===== config.mk =====
export PLATFORM = asap7
export DESIGN_NAME = seq_data_mux
export DESIGN_NICKNAME = d
export VERILOG_FILES = /design/src/rtl/seq_data_mux.sv
export SDC_FILE = /design/constraint.sdc
export NUM_CORES = 1
export LEC_CHECK = 0
export ABC_AREA = 1
export BUFFER_PORTS_ARGS = -buffer_cell BUFx3_ASAP7_75t_R
export CORE_MARGIN = 1
export CORE_UTILIZATION = 44
export CORNER = TC
export CTS_BUF_LIST = BUFx4_ASAP7_75t_R
export CTS_CLUSTER_DIAMETER = 8
export DETAILED_ROUTE_END_ITERATION = 7
export PLACE_DENSITY_LB_ADDON = 0.2
export SETUP_SLACK_MARGIN = 50.0
export SKIP_CTS_REPAIR_TIMING = 1
export SYNTH_ARGS = -nofsm -noshare
export SYNTH_HDL_FRONTEND = slang
export SYNTH_SLANG_ARGS = --single-unit

===== constraint.sdc =====
# times in ps, capacitances in fF
create_clock -name clk -period 200 [get_ports clk]
set_input_delay 0 -clock clk [delete_from_list [all_inputs] [get_ports clk]]
set_output_delay 0 -clock clk [all_outputs]
set_load 0.5 [all_outputs]

===== src/rtl/seq_data_mux.sv =====
// seq_data_mux -- registered round-robin sequencing multiplexer.
//
// Presents one of NUM_CH packed input channels on a single registered output.
// The selection advances once per rising edge of the slow, clock-synchronous
// `advance` level. When the sequence returns to a lower or equal index, `wrap`
// pulses for one cycle. A synchronous `restart` returns the block to IDLE.
//
// Optional feature (compile-time macro SEQ_DATA_MUX_SKIP_EN):
//   defined   : ch_enable selects which channels are visited.
//   undefined : ch_enable is ignored and every channel is visited in order.
//
// Ports:
//   clk        in   system clock, rising edge
//   reset      in   asynchronous active-high reset
//   data_in    in   NUM_CH*DATA_W packed channels (ch i at [i*DATA_W +: DATA_W])
//   ch_enable  in   NUM_CH per-channel visit mask
//   advance    in   step request level; only its rising edge acts
//   restart    in   synchronous return to IDLE (wins over a same-cycle step)
//   cur_data   out  DATA_W registered data of the selected channel
//   cur_idx    out  IDX_W index of the selected channel
//   valid      out  high while ACTIVE
//   wrap       out  one-cycle pulse when the sequence wraps
module seq_data_mux #(
    parameter int NUM_CH = 5,
    parameter int DATA_W = 2,
    parameter int IDX_W  = 4
) (
    input  logic                       clk,
    input  logic                       reset,
    input  logic [NUM_CH*DATA_W-1:0]   data_in,
    input  logic [NUM_CH-1:0]          ch_enable,
    input  logic                       advance,
    input  logic                       restart,
    output logic [DATA_W-1:0]          cur_data,
    output logic [IDX_W-1:0]           cur_idx,
    output logic                       valid,
    output logic                       wrap
);

    typedef enum logic {
        IDLE   = 1'b0,
        ACTIVE = 1'b1
    } state_t;

    state_t              state_q, state_d;
    logic                advance_q;
    logic [DATA_W-1:0]   data_q, data_d;
    logic [IDX_W-1:0]    idx_q, idx_d;
    logic                wrap_q, wrap_d;

    logic                adv_rise;
    logic [NUM_CH-1:0]   mask;
    logic                any_en;
    logic                has_after;
    logic [IDX_W-1:0]    low_idx;
    logic [IDX_W-1:0]    after_idx;
    logic [IDX_W-1:0]    sel_idx;
    logic [DATA_W-1:0]   sel_data;

`ifdef SEQ_DATA_MUX_SKIP_EN
    assign mask = ch_enable;
`else
    logic unused_ch_enable;
    assign unused_ch_enable = ^ch_enable;
    assign mask = '1;
`endif

    assign adv_rise = advance & ~advance_q;

    // Scan from the top down so the last hit is the lowest index. The lowest
    // enabled index above cur_idx is the round-robin successor; if there is
    // none, the search wraps to the lowest enabled index overall.
    always_comb begin
        any_en    = 1'b0;
        has_after = 1'b0;
        low_idx   = '0;
        after_idx = '0;
        for (int j = NUM_CH - 1; j >= 0; j--) begin
            if (mask[j]) begin
                any_en  = 1'b1;
                low_idx = IDX_W'(j);
                if (IDX_W'(j) > idx_q) begin
                    has_after = 1'b1;
                    after_idx = IDX_W'(j);
                end
            end
        end
    end

    assign sel_idx = ((state_q == ACTIVE) && has_after) ? after_idx : low_idx;

    always_comb begin
        sel_data = '0;
        for (int j = 0; j < NUM_CH; j++) begin
            if (IDX_W'(j) == sel_idx) begin
                sel_data = data_in[j*DATA_W +: DATA_W];
            end
        end
    end

    always_comb begin
        state_d = state_q;
        idx_d   = idx_q;
        data_d  = data_q;
        wrap_d  = 1'b0;
        if (restart) begin
            state_d = IDLE;
            idx_d   = '0;
            data_d  = '0;
        end else if (adv_rise) begin
            if (!any_en) begin
                // Empty mask: from ACTIVE drop back to IDLE, from IDLE stay put.
                state_d = IDLE;
                idx_d   = '0;
                data_d  = '0;
            end else begin
                state_d = ACTIVE;
                idx_d   = sel_idx;
                data_d  = sel_data;
                // No enabled channel above the current one means we wrapped,
                // including the case where only the current channel is enabled.
                wrap_d  = (state_q == ACTIVE) && !has_after;
            end
        end
    end

    always_ff @(posedge clk or posedge reset) begin
        if (reset) begin
            state_q   <= IDLE;
            advance_q <= 1'b0;
            idx_q     <= '0;
            data_q    <= '0;
            wrap_q    <= 1'b0;
        end else begin
            state_q   <= state_d;
            advance_q <= advance;
            idx_q     <= idx_d;
            data_q    <= data_d;
            wrap_q    <= wrap_d;
        end
    end

    assign cur_data = data_q;
    assign cur_idx  = idx_q;
    assign valid    = (state_q == ACTIVE);
    assign wrap     = wrap_q;

endmodule


# --- Word-level counts from Yosys, hierarchy flattened ---
# Cells that the tools add are included.
word_totals:
  wordCells: 42
  ff_bits: 9
  inputBits: 19
  out_inout_bits: 8
op_classes:
  reduce_logical: 5
  n_lt_le_gt_ge: 4
  n_eq_ne: 4
  bitwise_logic: 2
  muxes: 22
op_table:
  columns: ["operator", "count"]
  rows:
  - ["4-bit two-way mux", 6]
  - ["2-bit two-way mux", 7]
  - ["2-bit by 4-bit == test with 1-bit output, first input constant", 2]
  - ["2-bit by 4-bit > comparator with 1-bit output, first input constant", 2]
  - ["1-bit two-way mux", 8]
  - ["1-bit by 4-bit == test with 1-bit output, first input constant", 1]
  - ["3-bit by 4-bit == test with 1-bit output, first input constant", 1]
  - ["1-bit by 4-bit > comparator with 1-bit output, first input constant", 1]
  - ["3-bit by 4-bit > comparator with 1-bit output, first input constant", 1]
  - ["4-bit logical NOT", 1]
  - ["3-bit two-way mux", 1]
  - ["1-bit logical AND", 2]
  - ["2-bit nonzero test", 1]
  - ["1-bit AND", 1]
  - ["1-bit logical NOT", 1]
  - ["1-bit inverter", 1]

# --- Logic depth before layout (Yosys ltp) ---
# Gate-level depths: netlist (run 1).
logic_depth:
  depth_word: 15
  ltp_mapped: 7

# --- Least setup slack after synthesis (run 1) ---
# OpenSTA, ideal clock, no wires.
synth_path:
  kind: "reg2reg"
  startpoint: "register state_q (netlist: valid)"
  endpoint: "register data_q[0] (netlist: cur_data[0])"
  arrival_ps: 176.0
  period_less_slack_ps: 200.3
  setup_slack_ps: -0.3
  required_ps: 175.7
  path_buffers: 0
  stages_incl_launch_ff: 7
  path_cell_list: "DFFASRHQNx1 INVx5 NAND2x2 NOR2x1 AND2x2 NOR3x1 OAI21x1"
synth_between:
  elab_chain_len: 10
  word_cells_on_any_way: 14
synth_lines:
  columns: ["element", "line_no", "text"]
  rows:
  - ["start: declaration", "45", "state_t state_q, state_d;"]
  - ["start signal: assignment", "135", "state_q <= state_d;"]
  - ["1-bit logical AND *", "90", "assign sel_idx = ((state_q == ACTIVE) && has_after) ? after_idx : low_idx;"]
  - ["4-bit two-way mux *", "90", null]
  - ["4-bit logical NOT", "95", "if (IDX_W'(j) == sel_idx) begin"]
  - ["2-bit two-way mux (4 in a row)", "95", null]
  - ["2-bit two-way mux *", "95", null]
  - ["2-bit two-way mux *", "110", "end else if (adv_rise) begin"]
  - ["2-bit two-way mux *", "106", "if (restart) begin"]
  - ["end signal: assignment", "138", "data_q <= data_d;"]
  - ["end: declaration", "47", "logic [DATA_W-1:0] data_q, data_d;"]
# Every way passes the cells marked *; elsewhere a longest branch is shown, timed or not. The select of a mux whose other input is x is not followed.
# A chain may end at the register's enable or synchronous reset.

# --- Worst setup path after layout (run 1) ---
# Same ends and word-level chain as after synthesis.

==> key figures, run 1 <==
Status
  – Status: finished, violations left
  – Violated checks: hold timing

Logic synthesis
  – Post-synth top area cell: DFFASRHQNx1
  – Synth warnings: 1
  – Synth cell types: 21
  – Syn Area/Cell: 0.129 um2
  – Largest cells by area after synthesis: DFFASRHQNx1 (39%), AOI21x1 (8.9%), NAND2x1 (7.8%)
  – Sequential area share after synthesis: 0.385
  – Flops & latches, synth: 8
  – Mapped Cells: 61
  – Async S/R FF share, synth: 1.00
  – Synth Flop Type: DFFASRHQNx1
  – Top cell type's share of synthesized area: 0.385
  – Area of the mapped netlist: 7.87 um2

Clocking
  – TritonCTS clock tree: done
  – CTS clk-pin slew, worst paths: 12 ps
  – Worst skew pair latency: 46 ps
  – Num CTS Buffers: 3
  – CTS max path bufs: 2
  – Clk sink count: 8
  – Clock root cell: BUFx4
  – H-tree depth: 1

Placement
  – Final GP Congestion: 0.471
  – Dpl hpwl: 132 um
  – I/O Buffers: 20

Setup path
  – FF-to-FF setup slack: 0.8 ps
  – Largest fanout on the critical path: 6
  – Crit path largest cell delay: 74 ps
  – WS Path Type: register to register
  – Crit path buffers/inverters: 1
  – Levels on crit path: 6
  – RR Endpoint: cur_data[0]$_DFFE_PP0P_
  – CP endpoint kind: register
  – Worst EP arrival: 227 ps
  – FF-to-FF path depth: 6
  – Worst setup SP type: register
  – RR Startpoint: valid$_DFFE_PP0P_
  – Crit-path cells: INVx5 > NAND2x2 > NOR2x1 > AND2x2 > NOR3x1 > OAI21x1
  – Crit path max-delay family: simple AND/OR/NAND/NOR gates
  – Crit path max-delay cell type: DFFASRHQNx1
  – Critical Path RT: 228 ps

Timing
  – Setup violations, final: 0
  – Setup TNS: 0 ps
  – Worst slew pin tran: 64.9 ps
  – Final min period: 199 ps
  – RSZ-0062 raised after global routing: true
  – Slew Viols, Final: 0
  – Setup Skew: 1.26 ps
  – Tcrit/Tclk final: 0.996
  – Fmax: 5.02 GHz
  – Slew HR: 0.797
  – Worst Hold Slack: -0.369 ps
  – Final hold vios: 8

Detailed routing
  – Remaining DRCs: 0
  – M4 wire length: 15 um
  – Wirelength per Cell: 1.15 um
  – Via-to-Cell Ratio: 4.91
  – M3 wire length: 77 um
  – Post-Route WL: 162 um
  – Initial DRT Pass Iterations: 2
  – DRT antenna net count: 0
  – Drt first-iter violations: 8
  – DRT M2 WL: 58 um
  – Vias: 692

Layout
  – Fin util: 0.760
  – Total Nets Final: 132
  – Antenna cells: 0
  – Layout area overhead: 62.6%
  – Share of layout cells above drive strength 1: 0.514

Power
  – LEAKAGE: 0.0105 uW
  – PwrDens: 8630 nW/um2
  – Total Power: 110 uW
  – Max rail drop VDD: 2900 uV

Floorplanning
  – Row count: 15
  – Initial Util: 0.468
  – Die X: 6.23 um
  – Die H: 6.23 um
  – Core area: 16.8 um2
  – I/O pin total: 27
  – Die Area: 38.8 um2

Global routing
  – Overflow after GRT: 0
  – Total GRT Usage: 0.0535
  – Largest net degree at the start of global routing: 9
  – First-pass GRT wire length: 247 um
  – Vias in the first global route: 646

Min path
  – Worst min-delay path class: primary input to async pin

Job
  – Max-Cap Viols: 0
==> layout by cell type, fill, tap and decap left out, types with 3 or more instances in the layout <==
cell type    count
AOI21x1          6
DFFASRHQNx1      8
BUFx3           26
NAND2x1          7
BUFx2           14
BUFx4            3
INVx1            9
OAI21x1          5
TIEHIx1          8
NOR2x1           3
AND2x2           4
==> layout make-up <==
type	count	area (um2)
sequential	8	3.03
fill	94	4.04
timing repair buffer	41	3.44
multi-input combinational	37	4.05
tap	30	0.875
inverter	13	0.700
tie	9	0.394
clock buffer	3	0.306
==> Yosys cell counts (2+ instances only) <==
library cell / count
INVx1: 9
DFFASRHQNx1: 8
NAND2x1: 7
AOI21x1: 6
OAI21x1: 5
AND2x2: 4
NOR2x1: 4
AND3x1: 2
AO22x1: 2
INVx2: 2
NAND2x2: 2
==> metal layers <==
metal  up-vias  global-route usage  part of all wire
M2         364               0.107              0.36
M5           0              0.0368             0.068
M6           0                   0                 0
M4          12              0.0243             0.093
M7           -                   0                 0
M3          32              0.0973              0.48
M1         284                   -                 -
==> where the power goes <==
part,leakage [uW],switching [uW],internal (uW)
Sequential,0.00122,1.69,32.6
Combinational,0.00890,16.2,18.0
Clock,0.000358,15.2,26.8
==> worst max path at each step <==
stage                      start                      end  slack (ps)
6_report       valid$_DFFE_PP0P_  cur_data[0]$_DFFE_PP0P_         0.8
2_1_floorplan  valid$_DFFE_PP0P_  cur_data[0]$_DFFE_PP0P_           1
5_1_grt        valid$_DFFE_PP0P_  cur_data[0]$_DFFE_PP0P_          -6
3_3_place_gp   valid$_DFFE_PP0P_  cur_data[0]$_DFFE_PP0P_           2
3_5_place_dp   valid$_DFFE_PP0P_  cur_data[0]$_DFFE_PP0P_          -1
4_1_cts        valid$_DFFE_PP0P_  cur_data[0]$_DFFE_PP0P_           2
==> metrics by stage <==
step / instances / cell area, um2 / setup WS [ps]
2_1_floorplan: 68 / 8.18 / 1.04
3_3_place_gp: 123 / 11.3 / 1.88
3_5_place_dp: 123 / 11.3 / -1.22
4_1_cts: 126 / 11.6 / 1.60
5_1_grt: 141 / 12.8 / -6.05
6_report: 141 / 12.8 / 0.784
==> sequential cells by signal (all words and copies together), names as in the netlist <==
name,cells
cur_data,2
valid,1
cur_idx,3
advance_q,1
wrap,1
==> worst min-delay path, delay by kind of cell <==
family / cells / cell delay [ps]
buf+inv: 4 / 76
==> kinds of logic after synthesis <==
logic type | Yosys count | synth area share
AO/OA/AOI/OAI | 16 | 0.244
AND/OR/NAND/NOR | 21 | 0.261
other | 2 | 0.0111
buffers and inverters | 14 | 0.0981
flip-flops | 8 | 0.385
(Power assumes the default switching activity.)
==> run 2: changes to the inputs <==
- CORE_UTILIZATION: 44 -> 46
- PLACE_DENSITY: unset -> 0.87
- PLACE_DENSITY_LB_ADDON: 0.2 -> unset
- clock period: 200 -> 210 ps (I/O delays scaled with it)
==> key figures, run 2 (same netlist as run 1, synthesis figures left out) <==
Detailed routing
  – Remaining DRCs: 0
  – Vias: 716
  – Drt first-iter violations: 2
  – Wirelength per Cell: 1.23 um
  – DRT antenna net count: 0
  – Initial DRT Pass Iterations: 2
  – Post-Route WL: 174 um
  – Via-to-Cell Ratio: 5.08

Min path
  – Worst min-delay path class: primary input to register

Placement
  – DP Worst Slack: 6.74 ps
  – Dpl hpwl: 127 um
  – I/O Buffers: 20
  – Final GP Congestion: 0.483

Timing
  – Setup TNS: 0 ps
  – Slew Viols, Final: 0
  – RSZ-0062 raised after global routing: true
  – Setup violations, final: 0
  – Fmax: 4.94 GHz
  – Final setup margin: 7.60 ps
  – Worst slew pin tran: 63.8 ps
  – Slew HR: 0.801
  – Final min period: 202 ps
  – Setup Skew: 1.17 ps
  – Tcrit/Tclk final: 0.964
  – Final hold vios: 9
  – Worst Hold Slack: -1.56 ps

Floorplanning
  – I/O pin total: 27
  – Die H: 6.14 um
  – Core area: 16.6 um2
  – Die X: 6.14 um
  – Row count: 15
  – Initial Util: 0.474
  – Die Area: 37.7 um2

Global routing
  – Largest net degree at the start of global routing: 9
  – First-pass GRT wire length: 240 um
  – Busiest layer in global routing: M3
  – Global Route M2 Usage: 0.0870
  – Grt M4 use: 0.0213
  – Overflow after GRT: 0
  – Vias in the first global route: 653
  – M3 Use GR: 0.109
  – Total GRT Usage: 0.0535

Setup path
  – WS Path Type: register to register
  – Worst EP arrival: 231 ps
  – Worst setup SP type: register
  – Largest fanout on the critical path: 6
  – CP endpoint kind: register
  – Critical Path RT: 239 ps

Power
  – LEAKAGE: 0.0104 uW
  – Max rail drop VDD: 2570 uV
  – PwrDens: 8220 nW/um2
  – Total Power: 105 uW

Layout
  – Area of the multi-input gates: 4.04 um2
  – Share of layout cells above drive strength 1: 0.505
  – Antenna cells: 0
  – Most frequent cells in the layout: BUFx3 (26), BUFx2 (14), INVx1 (9), DFFASRHQNx1 (8), TIEHIx1 (8)
  – Total Nets Final: 132
  – Reg area: 3.03 um2
  – Fin util: 0.769
  – Largest register FFs: 3
  – Layout area overhead: 62.4%
  – Most common cell after layout, fill and taps aside: BUFx3
  – Fill count: 80

Clocking
  – Num CTS Buffers: 3
  – TritonCTS clock tree: done
  – Clk sink count: 8
  – Clock root cell: BUFx4
  – CTS max path bufs: 2
  – CTS clk-pin slew, worst paths: 12 ps
  – H-tree depth: 1
  – Worst skew pair latency: 46 ps

Job
  – Max-Cap Viols: 0

Status
  – Status: finished, violations left
  – Violated checks: hold timing
==> run 2: cell type report <==
type / instances / share of cell area
flip-flops and latches: 8 / 0.237
repair buffers: 41 / 0.269
well taps: 30 / 0.0684
clock buffers: 3 / 0.0239
inverters: 13 / 0.0547
multi-input cells: 37 / 0.316
tie cells: 9 / 0.0308
==> run 2: where the power goes <==
group	internal [uW]	switching, uW	total (uW)
sequential	31.0	1.65	32.7
combinational	17.0	15.8	32.8
clock	25.5	14.1	39.6
==> run 2: final timing paths <==
| path | start | to | slack, ps | depth (start not counted) |
|---|---|---|---|---|
| min in group asynchronous | reset | cur_idx[2]$_DFFE_PP0P_ | -0.9 | 4 |
| worst min-delay path | data_in[2] | cur_data[0]$_DFFE_PP0P_ | -2 | 5 |
| worst min register to register | cur_data[0]$_DFFE_PP0P_ | cur_data[0]$_DFFE_PP0P_ | 73 | 3 |
| worst max register to register | valid$_DFFE_PP0P_ | cur_data[1]$_DFFE_PP0P_ | 8 | 7 |
| max in group asynchronous | reset | cur_data[0]$_DFFE_PP0P_ | 195 | 4 |
| worst max-delay path | valid$_DFFE_PP0P_ | cur_data[1]$_DFFE_PP0P_ | 8 | 7 |
==> run 2: worst max-delay path, cell delays in order, from the launching register on <==
cell and delay [ps]:
DFFASRHQNx1 74, INVx5 15, NAND2x2 18, NOR2x1 21, AOI21x1 13, NAND2x1 16, NAND2x1 12, AOI21x1 13
==> run 2: layer usage <==
layer,part of all wire,routed length [um]
M7,0,0
M6,0,0
M5,0.057,10
M4,0.098,17
M3,0.55,95
M2,0.29,51
==> run 2: through the flow <==
stage	hold WS (ps)	std cells	cell area (um2)
after floorplan	-10.4	68	8.18
after global placement	6.54	122	11.2
final	-1.56	141	12.8
after CTS	-43.0	125	11.5
after detailed placement	6.70	122	11.2
after global routing	0.597	141	12.8
==> run 3: changes to the inputs <==
- ABC_AREA: 1 -> 0
- CORE_AREA: unset -> 1 1 5.1 5.3
- CORE_MARGIN: 1 -> unset
- CORE_UTILIZATION: 46 -> unset
- DIE_AREA: unset -> 0 0 6.1 6.3
- PLACE_DENSITY: 0.87 -> 0.86
- SETUP_SLACK_MARGIN: 50.0 -> 30.0
- clock period: 210 -> 220 ps (I/O delays scaled with it)
==> key figures, run 3 <==
Layout
  – Most frequent cells in the layout: BUFx3 (23), INVx1 (11), BUFx2 (9), DFFASRHQNx1 (8), TIEHIx1 (8)
  – Design area: 11.1 um2
  – Most common cell after layout, fill and taps aside: BUFx3
  – Total Nets Final: 117
  – Fill count: 73
  – Area of the multi-input gates: 3.16 um2
  – Largest register FFs: 3
  – Reg area: 3.03 um2
  – Antenna cells: 0
  – Layout area overhead: 51.9%
  – Share of layout cells above drive strength 1: 0.500

Clocking
  – H-tree depth: 1
  – CTS clk-pin slew, worst paths: 13 ps
  – CTS max path bufs: 2
  – TritonCTS clock tree: done
  – Num CTS Buffers: 3
  – Clk sink count: 8
  – Clock root cell: BUFx4
  – Worst skew pair latency: 46 ps

Placement
  – Final GP Congestion: 0.466
  – I/O Buffers: 20
  – Placed Area: 10.0 um2
  – Dpl hpwl: 121 um

Power
  – Clock Power Share: 0.425
  – Seq pwr share: 0.323
  – Max rail drop VDD: 2360 uV
  – Switch Pwr: 25.8 uW
  – LEAKAGE: 0.00878 uW
  – PwrDens: 8290 nW/um2
  – Pint: 66.2 uW
  – Switching part of the total: 0.280
  – Total Power: 92.0 uW
  – Combinational group share of total power: 0.253

Logic synthesis
  – Synth cell count leaders: INVx1 (11), DFFASRHQNx1 (8), AO21x1 (6)
  – Syn Area/Cell: 0.128 um2
  – Async S/R FF share, synth: 1.00
  – Synth cell types: 23
  – Sequential area share after synthesis: 0.415
  – Synth Flop Type: DFFASRHQNx1
  – Synth warnings: 1
  – Largest cells by area after synthesis: DFFASRHQNx1 (42%), AO21x1 (7.2%), INVx1 (6.6%)
  – Cell with the most instances after synthesis: INVx1
  – Mapped Cells: 57
  – Top cell type's share of synthesized area: 0.415
  – Post-synth top area cell: DFFASRHQNx1
  – Flops & latches, synth: 8
  – Area of the mapped netlist: 7.31 um2

Detailed routing
  – Initial DRT Pass Iterations: 2
  – Wirelength per Cell: 1.25 um
  – Post-Route WL: 157 um
  – DRT antenna net count: 0
  – Via-to-Cell Ratio: 5.17
  – Vias: 651
  – Remaining DRCs: 0
  – Drt first-iter violations: 6

Global routing
  – Overflow after GRT: 0
  – Largest net degree at the start of global routing: 9
  – Total GRT Usage: 0.0497
  – Vias in the first global route: 591
  – First-pass GRT wire length: 234 um

Job
  – Max-Cap Viols: 0

Setup path
  – CP endpoint kind: register
  – Largest fanout on the critical path: 6
  – WS Path Type: register to register
  – Worst EP arrival: 231 ps
  – RR Endpoint: cur_data[1]$_DFFE_PP0P_
  – Critical Path RT: 250 ps
  – Worst setup SP type: register
  – FF-to-FF setup slack: 19 ps
  – FF-to-FF path depth: 4
  – RR Startpoint: cur_idx[0]$_DFFE_PP0P_

Timing
  – Setup TNS: 0 ps
  – Setup violations, final: 0
  – Tcrit/Tclk final: 0.916
  – RSZ-0062 raised after global routing: true
  – Slew HR: 0.788
  – Final hold vios: 2
  – Fmax: 4.96 GHz
  – Slew Viols, Final: 0
  – Worst Hold Slack: -0.537 ps
  – Setup Skew: 1.05 ps
  – Final min period: 201 ps
  – Worst slew pin tran: 67.8 ps

Floorplanning
  – Die Area: 38.4 um2
  – I/O pin total: 27
  – Die H: 6.30 um
  – Die X: 6.10 um
  – Core area: 16.4 um2
  – Initial Util: 0.445
  – Row count: 15

Status
  – Violated checks: hold timing
  – Status: finished, violations left

Min path
  – Worst min-delay path class: primary input to async pin
run 3: layout make-up:
class,count,area share
Tie cell,9,0.0355
Tap cell,30,0.0788
Clock buffer,3,0.0276
Timing Repair Buffer,32,0.240
Multi-Input combinational cell,30,0.285
Inverter,14,0.0591
Sequential cell,8,0.273
run 3: how the worst max path moves through the flow:
stage | from | endpoint | cells after the start
floorplan | cur_idx[0]$_DFFE_PP0P_ | cur_data[1]$_DFFE_PP0P_ | 5
global placement | cur_idx[0]$_DFFE_PP0P_ | cur_data[1]$_DFFE_PP0P_ | 4
detailed placement | cur_idx[0]$_DFFE_PP0P_ | cur_data[1]$_DFFE_PP0P_ | 4
CTS | cur_idx[0]$_DFFE_PP0P_ | cur_data[1]$_DFFE_PP0P_ | 4
global route | cur_idx[0]$_DFFE_PP0P_ | cur_data[1]$_DFFE_PP0P_ | 4
finish | cur_idx[0]$_DFFE_PP0P_ | cur_data[1]$_DFFE_PP0P_ | 4
run 3: metrics by stage:
stage | util | setup slack, ps | instances | hold slack (ps)
2_1_floorplan | - | 30.0 | 64 | -10.4
3_3_place_gp | 0.612 | 15.8 | 113 | 6.14
3_5_place_dp | 0.612 | 15.5 | 113 | 6.19
4_1_cts | 0.631 | 15.8 | 116 | -43.9
5_1_grt | 0.676 | 15.1 | 126 | 0.886
6_report | 0.676 | 18.5 | 126 | -0.537
run 3: power by group through the flow:
| stage | clock [uW] | combinational, uW | sequential, uW |
|---|---|---|---|
| global route | 40.8 | 24.2 | 29.7 |
| detailed placement | 0 | 19.8 | 30.3 |
| CTS | 39.5 | 19.9 | 29.8 |
| global placement | 0 | 19.6 | 30.3 |
| finish | 39.1 | 23.2 | 29.7 |
| floorplan | 0 | 12.2 | 29.9 |
run 3: cell families (layout without fill, tap and decap cells):
| logic type | after synthesis | in the layout | share of synthesized area |
|---|---|---|---|
| DFF | 8 | 8 | 0.415 |
| xor gates and xnor gates | 1 | 1 | 0.0220 |
| other | 2 | 9 | 0.0120 |
| and+or+nand+nor | 13 | 13 | 0.158 |
| AOI/OAI and AO/OA | 16 | 16 | 0.253 |
| buffers and inverters | 17 | 49 | 0.140 |
run 3: worst max-delay path, stage by stage (launching register included):
cell and delay [ps]:
DFFASRHQNx1 80, NOR2x1 23, AND3x1 29, AND4x1 31, AO221x2 22
run 3: per-layer routing:
| layer | track usage | vias up | wire (um) |
|---|---|---|---|
| M7 | 0 | - | 0 |
| M6 | 0 | 0 | 0 |
| M5 | 0.0359 | 0 | 16 |
| M4 | 0.0252 | 22 | 15 |
| M3 | 0.0952 | 54 | 75 |
| M2 | 0.0892 | 321 | 50 |
| M1 | - | 254 | - |
